File: src/rtl/acc_job_scheduler.sv
// Job queue and sequencer in front of dc_router_top: one job in flight, forced idle gap between jobs.
// Optional RUN watchdog enabled by defining ACC_SCHED_TIMEOUT_EN.
module acc_job_scheduler #(
    parameter int DEPTH      = 4,
    parameter int GAP_CYCLES = 4,
    parameter int TIMEOUT    = 1024
) (
    input  logic                     clk,
    input  logic                     reset,
    input  logic                     cmd_valid,
    output logic                     cmd_ready,
    input  logic [1:0]               cmd_instr,
    input  logic [31:0]              cmd_offset,
    input  logic [31:0]              cmd_filesize,
    output logic [31:0]              instruction,
    output logic [31:0]              offset,
    output logic [31:0]              filesize,
    input  logic                     acc_done,
    output logic                     busy,
    output logic                     job_done,
    output logic [$clog2(DEPTH):0]   queue_count,
    output logic                     timeout_err
);
    localparam int AW = $clog2(DEPTH);
    localparam int CW = AW + 1;
    localparam int GW = $clog2(GAP_CYCLES) + 1;

    typedef enum logic [1:0] {IDLE = 2'd0, RUN = 2'd1, GAP = 2'd2} state_t;
    state_t state_reg, state_next;

    logic [65:0]   mem [DEPTH];
    logic [AW-1:0] wr_ptr_reg, rd_ptr_reg;
    logic [CW-1:0] count_reg, count_next;
    logic          cmd_ready_reg;
    logic          push, pop;

    logic [1:0]    instr_reg;
    logic [31:0]   offset_reg, filesize_reg;
    logic          armed_reg, armed_next;
    logic [GW-1:0] gap_cnt_reg, gap_cnt_next;
    logic          job_done_reg, job_done_next;
    logic          load_job, clear_out;
    logic          done_q, timeout_hit;

    // NOP commands complete the handshake but never occupy a slot
    assign push   = cmd_valid && cmd_ready_reg && (cmd_instr != 2'b00);
    assign pop    = (state_reg == IDLE) && (count_reg != '0);
    assign done_q = acc_done && armed_reg;

    always_comb begin
        count_next = count_reg;
        if (push && !pop)
            count_next = count_reg + CW'(1);
        else if (pop && !push)
            count_next = count_reg - CW'(1);
    end

    always_ff @(posedge clk) begin
        if (reset) begin
            wr_ptr_reg    <= '0;
            rd_ptr_reg    <= '0;
            count_reg     <= '0;
            cmd_ready_reg <= 1'b1;
        end else begin
            if (push)
                wr_ptr_reg <= wr_ptr_reg + AW'(1);
            if (pop)
                rd_ptr_reg <= rd_ptr_reg + AW'(1);
            count_reg     <= count_next;
            cmd_ready_reg <= (count_next != CW'(DEPTH));
        end
    end

    always_ff @(posedge clk) begin
        if (push)
            mem[wr_ptr_reg] <= {cmd_instr, cmd_offset, cmd_filesize};
    end

    always_comb begin
        state_next    = state_reg;
        armed_next    = armed_reg;
        gap_cnt_next  = gap_cnt_reg;
        job_done_next = 1'b0;
        load_job      = 1'b0;
        clear_out     = 1'b0;
        case (state_reg)
            IDLE: begin
                if (count_reg != '0) begin
                    load_job   = 1'b1;
                    armed_next = 1'b0;
                    state_next = RUN;
                end
            end
            RUN: begin
                // a done still high from the previous job is ignored until it is seen low once
                if (!acc_done)
                    armed_next = 1'b1;
                if (done_q || timeout_hit) begin
                    job_done_next = done_q;
                    clear_out     = 1'b1;
                    gap_cnt_next  = GW'(GAP_CYCLES - 1);
                    state_next    = GAP;
                end
            end
            GAP: begin
                if (gap_cnt_reg == '0)
                    state_next = IDLE;
                else
                    gap_cnt_next = gap_cnt_reg - GW'(1);
            end
            default: state_next = IDLE;
        endcase
    end

    always_ff @(posedge clk) begin
        if (reset) begin
            state_reg    <= IDLE;
            armed_reg    <= 1'b0;
            gap_cnt_reg  <= '0;
            job_done_reg <= 1'b0;
            instr_reg    <= '0;
            offset_reg   <= '0;
            filesize_reg <= '0;
        end else begin
            state_reg    <= state_next;
            armed_reg    <= armed_next;
            gap_cnt_reg  <= gap_cnt_next;
            job_done_reg <= job_done_next;
            if (load_job)
                {instr_reg, offset_reg, filesize_reg} <= mem[rd_ptr_reg];
            else if (clear_out)
                {instr_reg, offset_reg, filesize_reg} <= '0;
        end
    end

`ifdef ACC_SCHED_TIMEOUT_EN
    localparam int TW = $clog2(TIMEOUT) + 1;
    logic [TW-1:0] to_cnt_reg;
    logic          timeout_err_reg;

    assign timeout_hit = (state_reg == RUN) && (to_cnt_reg == TW'(TIMEOUT - 1));

    always_ff @(posedge clk) begin
        if (reset) begin
            to_cnt_reg      <= '0;
            timeout_err_reg <= 1'b0;
        end else begin
            if (load_job)
                to_cnt_reg <= '0;
            else if (state_reg == RUN)
                to_cnt_reg <= to_cnt_reg + TW'(1);
            // a genuine completion on the same cycle wins over the watchdog
            if (timeout_hit && !done_q)
                timeout_err_reg <= 1'b1;
        end
    end

    assign timeout_err = timeout_err_reg;
`else
    assign timeout_hit = 1'b0;
    assign timeout_err = 1'b0;
`endif

    assign cmd_ready   = cmd_ready_reg;
    assign queue_count = count_reg;
    assign instruction = {30'd0, instr_reg};
    assign offset      = offset_reg;
    assign filesize    = filesize_reg;
    assign job_done    = job_done_reg;
    assign busy        = (state_reg != IDLE) || (count_reg != '0);
endmodule

File: config.mk
export PLATFORM = ihp-sg13g2
export DESIGN_NAME = acc_job_scheduler
export DESIGN_NICKNAME = d
export VERILOG_FILES = /design/src/rtl/acc_job_scheduler.sv
export SDC_FILE = /design/constraint.sdc
export NUM_CORES = 1
export LEC_CHECK = 0
export BUFFER_PORTS_ARGS = -buffer_cell sg13g2_buf_2
export CAP_MARGIN = 20
export CORE_MARGIN = 20
export CORE_UTILIZATION = 53
export DETAILED_ROUTE_END_ITERATION = 8
export PLACE_DENSITY = 0.76
export REMOVE_ABC_BUFFERS = 1
export SLEW_MARGIN = 20
export SYNTH_ARGS = -nofsm -noshare
export SYNTH_HDL_FRONTEND = slang
export SYNTH_SLANG_ARGS = --single-unit
File: constraint.sdc
create_clock -name clk -period 1.7 [get_ports clk]
set_clock_uncertainty 0.2 [all_clocks]
set_input_delay 0.17 -clock clk [delete_from_list [all_inputs] [get_ports clk]]
set_output_delay 0.17 -clock clk [all_outputs]
set_load 0.03 [all_outputs]
Word-level counts from Yosys, hierarchy flattened

Memory sizes are Yosys's and may differ from the RTL's. A register that Yosys moved wholly into a read port is not among the register bits.
Index checks and enable logic that the tools add are counted.

Eq/ne operators: 8
Add/sub/neg operators: 5
Reductions and logical operators: 20
Mux-type cells: 25

Operators with widths:

| kind                | number |
|---|---|
| $mux 32             | 3 |
| $mux 2              | 7 |
| $mux 3              | 4 |
| $reduce_bool 2->1   | 5 |
| $reduce_and 3->1    | 3 |
| $mux 1              | 8 |
| $ne 2x2->1 const B  | 4 |
| $logic_and 1x1->1   | 6 |
| $pmux 2 s3          | 1 |
| $pmux 3 s2          | 1 |
| $sub 3x1->3 const B | 2 |
| $add 2x1->2 const B | 2 |
| $add 3x1->3 const B | 1 |
| $logic_not 3->1     | 1 |
| $ne 3x3->1 const B  | 1 |
| $reduce_bool 3->1   | 1 |
| $eq 2x1->1 const B  | 1 |
| $eq 2x2->1 const B  | 1 |
| $logic_not 1->1     | 2 |
| $logic_not 2->1     | 1 |
| $ne 2x1->1 const B  | 1 |
| $pmux 1 s2          | 1 |
| $logic_or 1x1->1    | 1 |

Word-level logic and storage cells: 70
Bits of input ports: 70
RAM bits: 264
Output and inout bits: 103
Register bits after elaboration: 81
Memories kept: 1

Memories:

| name | words | width | read ports | clocked after Yosys merged registers in | write ports | RTL line | RTL |
|---|---|---|---|---|---|---|---|
| mem  | 4     | 66    | 1          | 1                                       | 1           | 31       | `logic [65:0] mem [DEPTH];` |

Longest topological paths before layout

Gate-level depths: netlist of run 1.

Depth in word-level cells: 7
Mapped depth: 8
Gate-level depth less buffers: 4

Worst setup path after synthesis of run 1

No wires, ideal clock.

Path type: reg-to-reg
Start point: register cmd_ready_reg, in the netlist cmd_ready
End point: memory mem[1][10]
Data arrival time: 1097 ps
Period minus slack after synthesis: 1418 ps
Setup slack: 282 ps
Library setup time: 122 ps
Cell stages (with the launch flop): 8
Buffers on the path: 3
Required time: 1378 ps
Cells stage by stage: dfrbpq_1 nand2_2 or2_1 buf_2 nor3_1 buf_4 buf_8 mux2_1

Cells in the longest elaborated chain, start to end: 4

Ends and longest elaborated chain:

| element                        | RTL line | RTL |
|---|---|---|
| start: declaration             | 34       | `logic cmd_ready_reg;` |
| start signal: assignment       | 70       | `cmd_ready_reg <= (count_next != CW'(DEPTH));` |
| $logic_and 1x1->1 (2 in a row) | 46       | `assign push = cmd_valid && cmd_ready_reg && (cmd_instr != 2'b00);` |
| $mux 1                         | 75       | `if (push)` |
| $mux 1 (not written as such)   | 76       | `mem[wr_ptr_reg] <= {cmd_instr, cmd_offset, cmd_filesize};` |
| end: declaration               | 31       |  |

No other way between the ends.

Worst setup path after layout of run 1

Start point: input cmd_instr[0]
End point: memory mem[3][21]

Cells in the longest elaborated chain, start to end: 4

Ends and longest elaborated chain:

| element                      | RTL line | RTL |
|---|---|---|
| start: declaration           | 12       | `input logic [1:0] cmd_instr,` |
| $reduce_bool 2->1            | 46       |  |
| $logic_and 1x1->1            | 46       |  |
| $mux 1                       | 75       |  |
| $mux 1 (not written as such) | 76       |  |

No other way between the ends.

==> results.sh, run 1 <==
export IMPL_first_pass_iters=4
export IMPL_coreArea_sq_um=52100
export IMPL_largest_reg_flops=264
export IMPL_total_leakage_power_nw=1320
export IMPL_netlist_area_sq_um=28100
export IMPL_syn_avg_cell_area_sq_um=26.2
export IMPL_num_nets_final=1800
export IMPL_syn2layout_area_growth_pct=26.8
export IMPL_clkLatencyLatePin_ps=310
export IMPL_num_fill_cells=2201
export IMPL_placementRows=60
export IMPL_drcViolationCount=0
export IMPL_max_slew_worst_pin_slew_ps=298
export IMPL_tritoncts="done"
export IMPL_postLayoutCellArea_sq_um=35700
export IMPL_grt_overflow_total=0
export IMPL_initialDrtViolationCount=353
export IMPL_finalCritPeriodShare_pct=95.5
export IMPL_cp_data_required_time_ps=1690
export IMPL_setup_violations=0
export IMPL_htree_levels=3
export IMPL_antenna_found_initial=0
export IMPL_p_per_area_nw_per_um2=743
export IMPL_endpoint_kind="register"
export IMPL_crit_chain="dlygate4sd3_1 > buf_2 > nor2_2 > nor2_2 > nand3_1 > buf_4 > buf_1 > mux2_1"
export IMPL_wl_per_cell_um=28.2
export IMPL_cp_start_kind="input port"
export IMPL_die_h_um=270
export IMPL_grt_max_degree=9
export IMPL_crit_slowest_cell="dlygate4sd3_1"
export IMPL_n_tap_cell=0
export IMPL_synth_flop_cell="dfrbpq_1"
export IMPL_yosysUniqueCellTypes=34
export IMPL_hp_class="reg -> reg"
export IMPL_whs_path_depth=2
export IMPL_status="completed"
export IMPL_ant_nets=0
export IMPL_setup_tns_final_ps=0
export IMPL_start_util_pct=54.0
export IMPL_grt_pass1_vias=10695
export IMPL_drv_cap=0
export IMPL_io_pins=173
export IMPL_r2r_cells=7
export IMPL_diodes=0
export IMPL_routed_wirelength_um=48900
export IMPL_worstPathArrival_ps=1620
export IMPL_post_drt_via_cell_ratio=5.50
export IMPL_min_period_ps=1620
export IMPL_ys_ff_latch=347
export IMPL_cp_common_cell="nor2_2"
export IMPL_grt_pass1_wl_um=75500
export IMPL_clock_sinks=347
export IMPL_syn_inst=1075
export IMPL_drv_fanout=0
export IMPL_hpwl_um=37100
export IMPL_vdd_drop_max_v=0.0117
export IMPL_hold_violations=0
export IMPL_drive_gt1_share_pct=15.2
export IMPL_slew_limit_headroom_pct=88.1
export IMPL_place_area_sq_um=32100
export IMPL_final_cell_mix="dfrbpq_1, tiehi, mux2_1, buf_2, a21oi_1"
export IMPL_yosysWarnings=1
export IMPL_die_w_um=270
export IMPL_power_mw=26.5
export IMPL_finalMaxSlewViolations=0
export IMPL_crit_path_max_fanout=8
export IMPL_cts_max_path_buffers=3
export IMPL_gp_congestion=0.523
export IMPL_cts_made_buffers=53
export IMPL_crit_path_max_incr_delay_ps=370
export IMPL_postCtsSetupRepairBufs=0
export IMPL_path_clk_slew_ps=30
export IMPL_vias=9540
export IMPL_crit_type="in -> reg"
export IMPL_grt_usage_pct=8.71
export IMPL_io_buffers=141
export IMPL_clock_fmax_mhz=616
export IMPL_rsz0062_at_grt="false"
export IMPL_die_area_sq_um=73100
export IMPL_cts_root_buf="buf_8"
export IMPL_ys_seq_area_share_pct=60.4
==> cell usage after synthesis (all sizes together) (4+ instances only) <==
master	number	share of area (%)
mux4	66	8.9
buf	118	4.8
a21oi	74	2.4
nand2	71	1.8
dfrbpq	347	60
nor3	9	0.34
nand3	67	2.2
xnor2	4	0.21
nor2	13	0.37
o21ai	8	0.26
mux2	267	17
nor4	4	0.15
inv	6	0.12
==> worst max-delay path, delay by kind of cell <==
| kind | cells | cell delay, ps |
|---|---|---|
| multiplexers | 1 | 230 |
| AND/OR/NAND/NOR | 3 | 340 |
| buffers and inverters | 4 | 880 |
==> stage by stage <==
stage               utilization, %  setup slack, ps  hold slack [ps]  std cells
floorplan                        -            -2620             22.7       1333
global placement              61.5              138             85.9       1605
CTS                           68.4             79.3              103       1733
global route                  68.4            0.915              114       1733
detailed placement            61.5              116             94.6       1605
finish                        68.4             76.7             97.8       1733
==> cell families (layout without fill, tap and decap cells) <==
group | count (synthesis) | count (layout) | share of synthesized area [%]
flops | 347 | 347 | 60.4
mux | 333 | 333 | 26.2
simple gates | 179 | 179 | 5.46
buf+inv | 124 | 406 | 4.88
compound gates | 85 | 85 | 2.77
xor+xnor | 5 | 5 | 0.258
other cells | 2 | 378 | 0.0516
==> timing repair <==
action                                  in CTS  in global routing
gates resized for setup                      0                  4
hold buffers                                70                  0
endpoints found under the setup margin       0                 17
hold endpoints to repair                   270                  0
==> power by group <==
part           switching [mW]  internal, mW  total [mW]
clock                    2.31          4.55        6.87
sequential              0.803          14.1        14.9
combinational            2.16          2.59        4.75
==> final timing paths <==
| path | to | startpoint | slack [ps] |
|---|---|---|---|
| worst min register to register | offset[16] | offset[16] | 100 |
| worst max-delay path | mem[3][21] | cmd_instr[0] | 80 |
| worst min-delay path | offset[16] | offset[16] | 100 |
| worst max register to register | offset[4] | queue_count[1] | 140 |
==> per-layer routing <==
metal	GRT usage, %	wire length, um	up-vias
Metal3	14.7	22700	69
Metal2	20.7	26000	4317
Metal1	-	-	5154
Metal5	0	0	-
Metal4	0.0118	292	0
==> cell type report <==
cell class / count / area, sq um / area share, %
clock buffers: 58 / 2430 / 6.82
inverters: 6 / 32.7 / 0.0915
multi-input cells: 602 / 9750 / 27.3
flip-flops and latches: 347 / 17000 / 47.6
tie cells: 378 / 2740 / 7.69
repair buffers: 342 / 3720 / 10.4
No activity file was read; power rests on OpenSTA's default activity.
==> run 2, diff against run 1 <==
REMOVE_ABC_BUFFERS = unset   (was 1)
==> run 2 against run 1 <==
  * Critical path depth did not move
  * Combinational power decreased by 1%
  * Via count is 0.80% lower
  * Fmax barely moved
  * First-iteration DRC count decreased by 28%
  * Total power shrank 0.14%
  * Setup slack got worse by 1.5 ps
  * Final area decreased by 0.31%
  * Die area is the same
  * Clock-buffer cell count is the same
  * Final cell count fell by 0.40%
  * Worst hold slack better by 0.74 ps
  * Critical path type unchanged
  * Critical endpoint is now mem[1][58]
==> results.sh, run 2 (synthesis gave the netlist of run 1 again) <==
export IMPL_routed_wirelength_um=48600
export IMPL_place_area_sq_um=32000
export IMPL_grt_pass1_wl_um=74900
export IMPL_die_h_um=270
export IMPL_crit_chain="dlygate4sd3_1 > buf_2 > nor2_2 > or2_1 > nor3_1 > buf_2 > buf_2 > mux2_1"
export IMPL_fin_hold_ws_ps=98.5
export IMPL_rsz0062_at_grt="false"
export IMPL_hold_path_end="offset[18]"
export IMPL_switching_power_mw=5.29
export IMPL_final_cell_mix="dfrbpq_1, tiehi, mux2_1, buf_2, a21oi_1"
export IMPL_clkLatencyLatePin_ps=320
export IMPL_seqPwrFrac_pct=56.2
export IMPL_whs_path_depth=2
export IMPL_finalCritPeriodShare_pct=95.6
export IMPL_antenna_found_initial=0
export IMPL_grt_overflow_total=0
export IMPL_numPlacedInstances=1599
export IMPL_die_area_sq_um=73100
export IMPL_cp_data_required_time_ps=1700
export IMPL_setup_tns_final_ps=0
export IMPL_status="completed"
export IMPL_io_pins=173
export IMPL_grt_pass1_vias=10559
export IMPL_vias=9464
export IMPL_p_per_area_nw_per_um2=745
export IMPL_first_pass_iters=4
export IMPL_crit_path_max_fanout=8
export IMPL_num_fill_cells=2209
export IMPL_drive_gt1_share_pct=15.5
export IMPL_gp_congestion=0.528
export IMPL_drv_fanout=0
export IMPL_power_mw=26.5
export IMPL_postCtsSetupRepairBufs=0
export IMPL_ant_nets=0
export IMPL_hpwl_um=36600
export IMPL_htree_levels=3
export IMPL_hp_class="reg -> reg"
export IMPL_cp_start_kind="input port"
export IMPL_io_buffers=141
export IMPL_wl_per_cell_um=28.2
export IMPL_drcViolationCount=0
export IMPL_crit_path_max_incr_delay_ps=370
export IMPL_cts_root_buf="buf_8"
export IMPL_cts_made_buffers=53
export IMPL_post_drt_via_cell_ratio=5.48
export IMPL_multi_input_area_sq_um=9750
export IMPL_crit_slowest_cell="dlygate4sd3_1"
export IMPL_grt_usage_pct=8.65
export IMPL_start_util_pct=54.0
export IMPL_instances_no_fill=1726
export IMPL_drv_cap=0
export IMPL_coreArea_sq_um=52100
export IMPL_postLayoutCellArea_sq_um=35600
export IMPL_path_clk_slew_ps=30
export IMPL_cp_common_cell="buf_2"
export IMPL_reg2reg_slack_ps=170
export IMPL_n_tap_cell=0
export IMPL_dp_slack_ps=87.3
export IMPL_largest_reg_flops=264
export IMPL_swShare_pct=20.0
export IMPL_initialDrtViolationCount=254
export IMPL_cts_max_path_buffers=3
export IMPL_clock_sinks=347
export IMPL_hold_violations=0
export IMPL_min_period_ps=1620
export IMPL_tritoncts="done"
export IMPL_slew_limit_headroom_pct=89.2
export IMPL_worstPathArrival_ps=1620
export IMPL_grt_max_degree=9
export IMPL_pwr_share_clk_pct=26.0
export IMPL_max_slew_worst_pin_slew_ps=270
export IMPL_final_setup_worst_slack_ps=75.1
export IMPL_power_internal_mw=21.2
export IMPL_combPwrFrac_pct=17.7
export IMPL_total_leakage_power_nw=1320
export IMPL_placementRows=60
export IMPL_die_w_um=270
export IMPL_vdd_drop_max_v=0.0156
export IMPL_diodes=0
export IMPL_syn2layout_area_growth_pct=26.4
export IMPL_hold_start="offset[18]"
export IMPL_clock_fmax_mhz=615
export IMPL_crit_type="in -> reg"
export IMPL_r2r_cells=7
export IMPL_r2r_end="filesize[7]"
export IMPL_finalMaxSlewViolations=0
export IMPL_fin_util_pct=68.2
export IMPL_r2r_start="state_reg[1]"
export IMPL_endpoint_kind="register"
export IMPL_setup_violations=0
export IMPL_num_nets_final=1793
export IMPL_seq_area_sq_um=17000
## run 2: repair_timing
item	4_1_cts	5_1_grt
resized for setup	0	3
hold endpoints to repair	278	0
setup endpoints to repair	0	15
hold buffers	69	0
## run 2: metal layers
layer / track usage (%) / vias to the layer above / routed length [um]
Metal5: 0 / - / 0
Metal4: 0 / 0 / 394
Metal3: 14.1 / 64 / 22000
Metal2: 21.2 / 4271 / 26200
Metal1: - / 5129 / -
## run 2: worst max-delay path by stage
stage                  from    endpoint  slack, ps
6_report       cmd_instr[0]  mem[1][58]         80
5_1_grt           cmd_valid  mem[1][50]         10
4_1_cts        cmd_instr[0]  mem[1][39]         60
3_5_place_dp      cmd_valid  mem[1][39]         90
3_3_place_gp      cmd_valid  mem[1][37]        110
2_1_floorplan     cmd_ready  mem[1][10]        280
## run 2: critical path, delay by kind of cell
kind	cells	cell delay, ps
buffers and inverters	4	850
and+or+nand+nor	3	410
muxes	1	190
## run 2: power by group through the flow
stage | clock (mW) | sequential (mW) | combinational, mW
floorplan | 0 | 15.1 | 3.09
global placement | 0 | 14.9 | 4.49
detailed placement | 0 | 15.0 | 4.58
CTS | 6.97 | 14.9 | 4.72
global route | 7.23 | 15.1 | 5.07
finish | 6.90 | 14.9 | 4.69
## run 2: final cells by class
cell class	count	share of cell area [%]
inverter	6	0.0918
multi-input combinational	602	27.4
tie	378	7.71
timing repair buffer	335	10.1
clock buffer	58	6.85
sequential	347	47.8
==> run 3, diff against run 2 <==
PLACE_DENSITY = 0.77   (was 0.76)
==> run 3 against run 2 <==
  * Worst hold slack worse by 19 ps
  * Non-clock buffer count up 6
  * Largest power group unchanged
  * Die area unchanged
  * Combinational power down 1%
==> results.sh, run 3 (synthesis gave the netlist of run 1 again) <==
export IMPL_io_pins=173
export IMPL_rsz0062_at_grt="false"
export IMPL_tritoncts="done"
export IMPL_endpoint_kind="register"
export IMPL_p_per_area_nw_per_um2=743
export IMPL_die_h_um=270
export IMPL_max_slew_worst_pin_slew_ps=376
export IMPL_fin_util_pct=68.3
export IMPL_crit_path_max_incr_delay_ps=250
export IMPL_start_util_pct=54.0
export IMPL_setup_tns_final_ps=0
export IMPL_slew_limit_headroom_pct=85.0
export IMPL_cts_made_buffers=53
export IMPL_hold_violations=0
export IMPL_grt_overflow_total=0
export IMPL_wl_per_cell_um=28.4
export IMPL_final_setup_worst_slack_ps=146
export IMPL_finalCritPeriodShare_pct=91.4
export IMPL_initialDrtViolationCount=329
export IMPL_gp_congestion=0.539
export IMPL_cts_max_path_buffers=3
export IMPL_diodes=0
export IMPL_crit_chain="nor3_2 > nand2b_1 > buf_8 > buf_1 > nand3_1 > a21oi_1"
export IMPL_clock_fmax_mhz=644
export IMPL_die_w_um=270
export IMPL_path_clk_slew_ps=30
export IMPL_grt_pass1_wl_um=75600
export IMPL_n_tap_cell=0
export IMPL_finalMaxSlewViolations=0
export IMPL_hpwl_um=36800
export IMPL_status="completed"
export IMPL_setup_violations=0
export IMPL_clkLatencyLatePin_ps=320
export IMPL_grt_max_degree=9
export IMPL_min_period_ps=1550
export IMPL_dp_slack_ps=-49.4
export IMPL_crit_type="reg -> reg"
export IMPL_antenna_found_initial=0
export IMPL_final_cell_mix="dfrbpq_1, tiehi, mux2_1, buf_2, a21oi_1"
export IMPL_hp_class="in -> reg"
export IMPL_syn2layout_area_growth_pct=26.6
export IMPL_vias=9484
export IMPL_drcViolationCount=0
export IMPL_cts_root_buf="buf_8"
export IMPL_routed_wirelength_um=49200
export IMPL_io_buffers=141
export IMPL_crit_path_max_fanout=8
export IMPL_grt_usage_pct=8.74
export IMPL_worstPathArrival_ps=1540
export IMPL_cp_data_required_time_ps=1690
export IMPL_drive_gt1_share_pct=15.3
export IMPL_post_drt_via_cell_ratio=5.48
export IMPL_num_nets_final=1799
export IMPL_first_pass_iters=4
export IMPL_coreArea_sq_um=52100
export IMPL_total_leakage_power_nw=1310
export IMPL_grt_pass1_vias=10555
export IMPL_clock_sinks=347
export IMPL_vdd_drop_max_v=0.0256
export IMPL_htree_levels=3
export IMPL_drv_cap=0
export IMPL_cp_start_kind="register"
export IMPL_ant_nets=0
export IMPL_placementRows=60
export IMPL_largest_reg_flops=264
export IMPL_die_area_sq_um=73100
export IMPL_drv_fanout=0
export IMPL_crit_slowest_cell="dfrbpq_1"
[run 3: cell types whose count changed in the layout (fill, tap and decap cells not counted), sizes merged]
cell	previous run	this run
buf	324	329
dlygate4sd3	69	70
[run 3: per-layer routing]
metal,vias to the layer above,global-route usage (%),wire (um)
Metal1,5145,-,-
Metal2,4261,21.9,27300
Metal3,78,13.9,21600
Metal4,0,0,268
Metal5,-,0,0
[run 3: final timing paths]
kind	start	endpoint	slack [ps]	cells after the start
max reg2reg	queue_count[0]	offset[10]	150	6
min	cmd_instr[0]	queue_count[1]	80	5
max	queue_count[0]	offset[10]	150	6
min reg2reg	offset[29]	offset[29]	100	2
[run 3: what timing repair did]
action | in CTS | in global routing
hold buffers | 70 | 0
setup endpoints to repair | 0 | 8
setup buffers | 0 | 0
endpoints found under the hold margin | 279 | 0
resized for setup | 0 | 1
[run 3: power by group]
part           internal [mW]  switching, mW  total, mW
registers               14.1          0.825       14.9
clock network           4.55           2.34       6.90
logic                   2.52           2.12       4.64
total                   21.2           5.29       26.5
[run 3: cell type report]
| class | count | area (sq um) |
|---|---|---|
| sequential | 347 | 17000 |
| fill | 2252 | 16500 |
| multi-input combinational | 602 | 9750 |
| timing repair buffer | 341 | 3650 |
| tie | 378 | 2740 |
| clock buffer | 58 | 2430 |
| inverter | 6 | 32.7 |
[run 3: critical path: cells and delay by family (launching register included)]
kind                   cells  cell delay [ps]
AND/OR/NAND/NOR            3              560
buffers and inverters      2              310
flip-flops                 1              250
AO/OA/AOI/OAI              1              110
[run 3: metrics by stage]
| stage | area [sq um] | total power, mW | cells | hold slack, ps |
|---|---|---|---|---|
| 3_5_place_dp | 32000 | 19.5 | 1604 | 93.4 |
| 6_report | 35600 | 26.5 | 1732 | 79.3 |
| 4_1_cts | 35600 | 26.6 | 1732 | 47.3 |
| 2_1_floorplan | 30900 | 18.2 | 1451 | 87.0 |
| 3_3_place_gp | 32000 | 19.4 | 1603 | 88.9 |
| 5_1_grt | 35600 | 27.3 | 1732 | 87.8 |
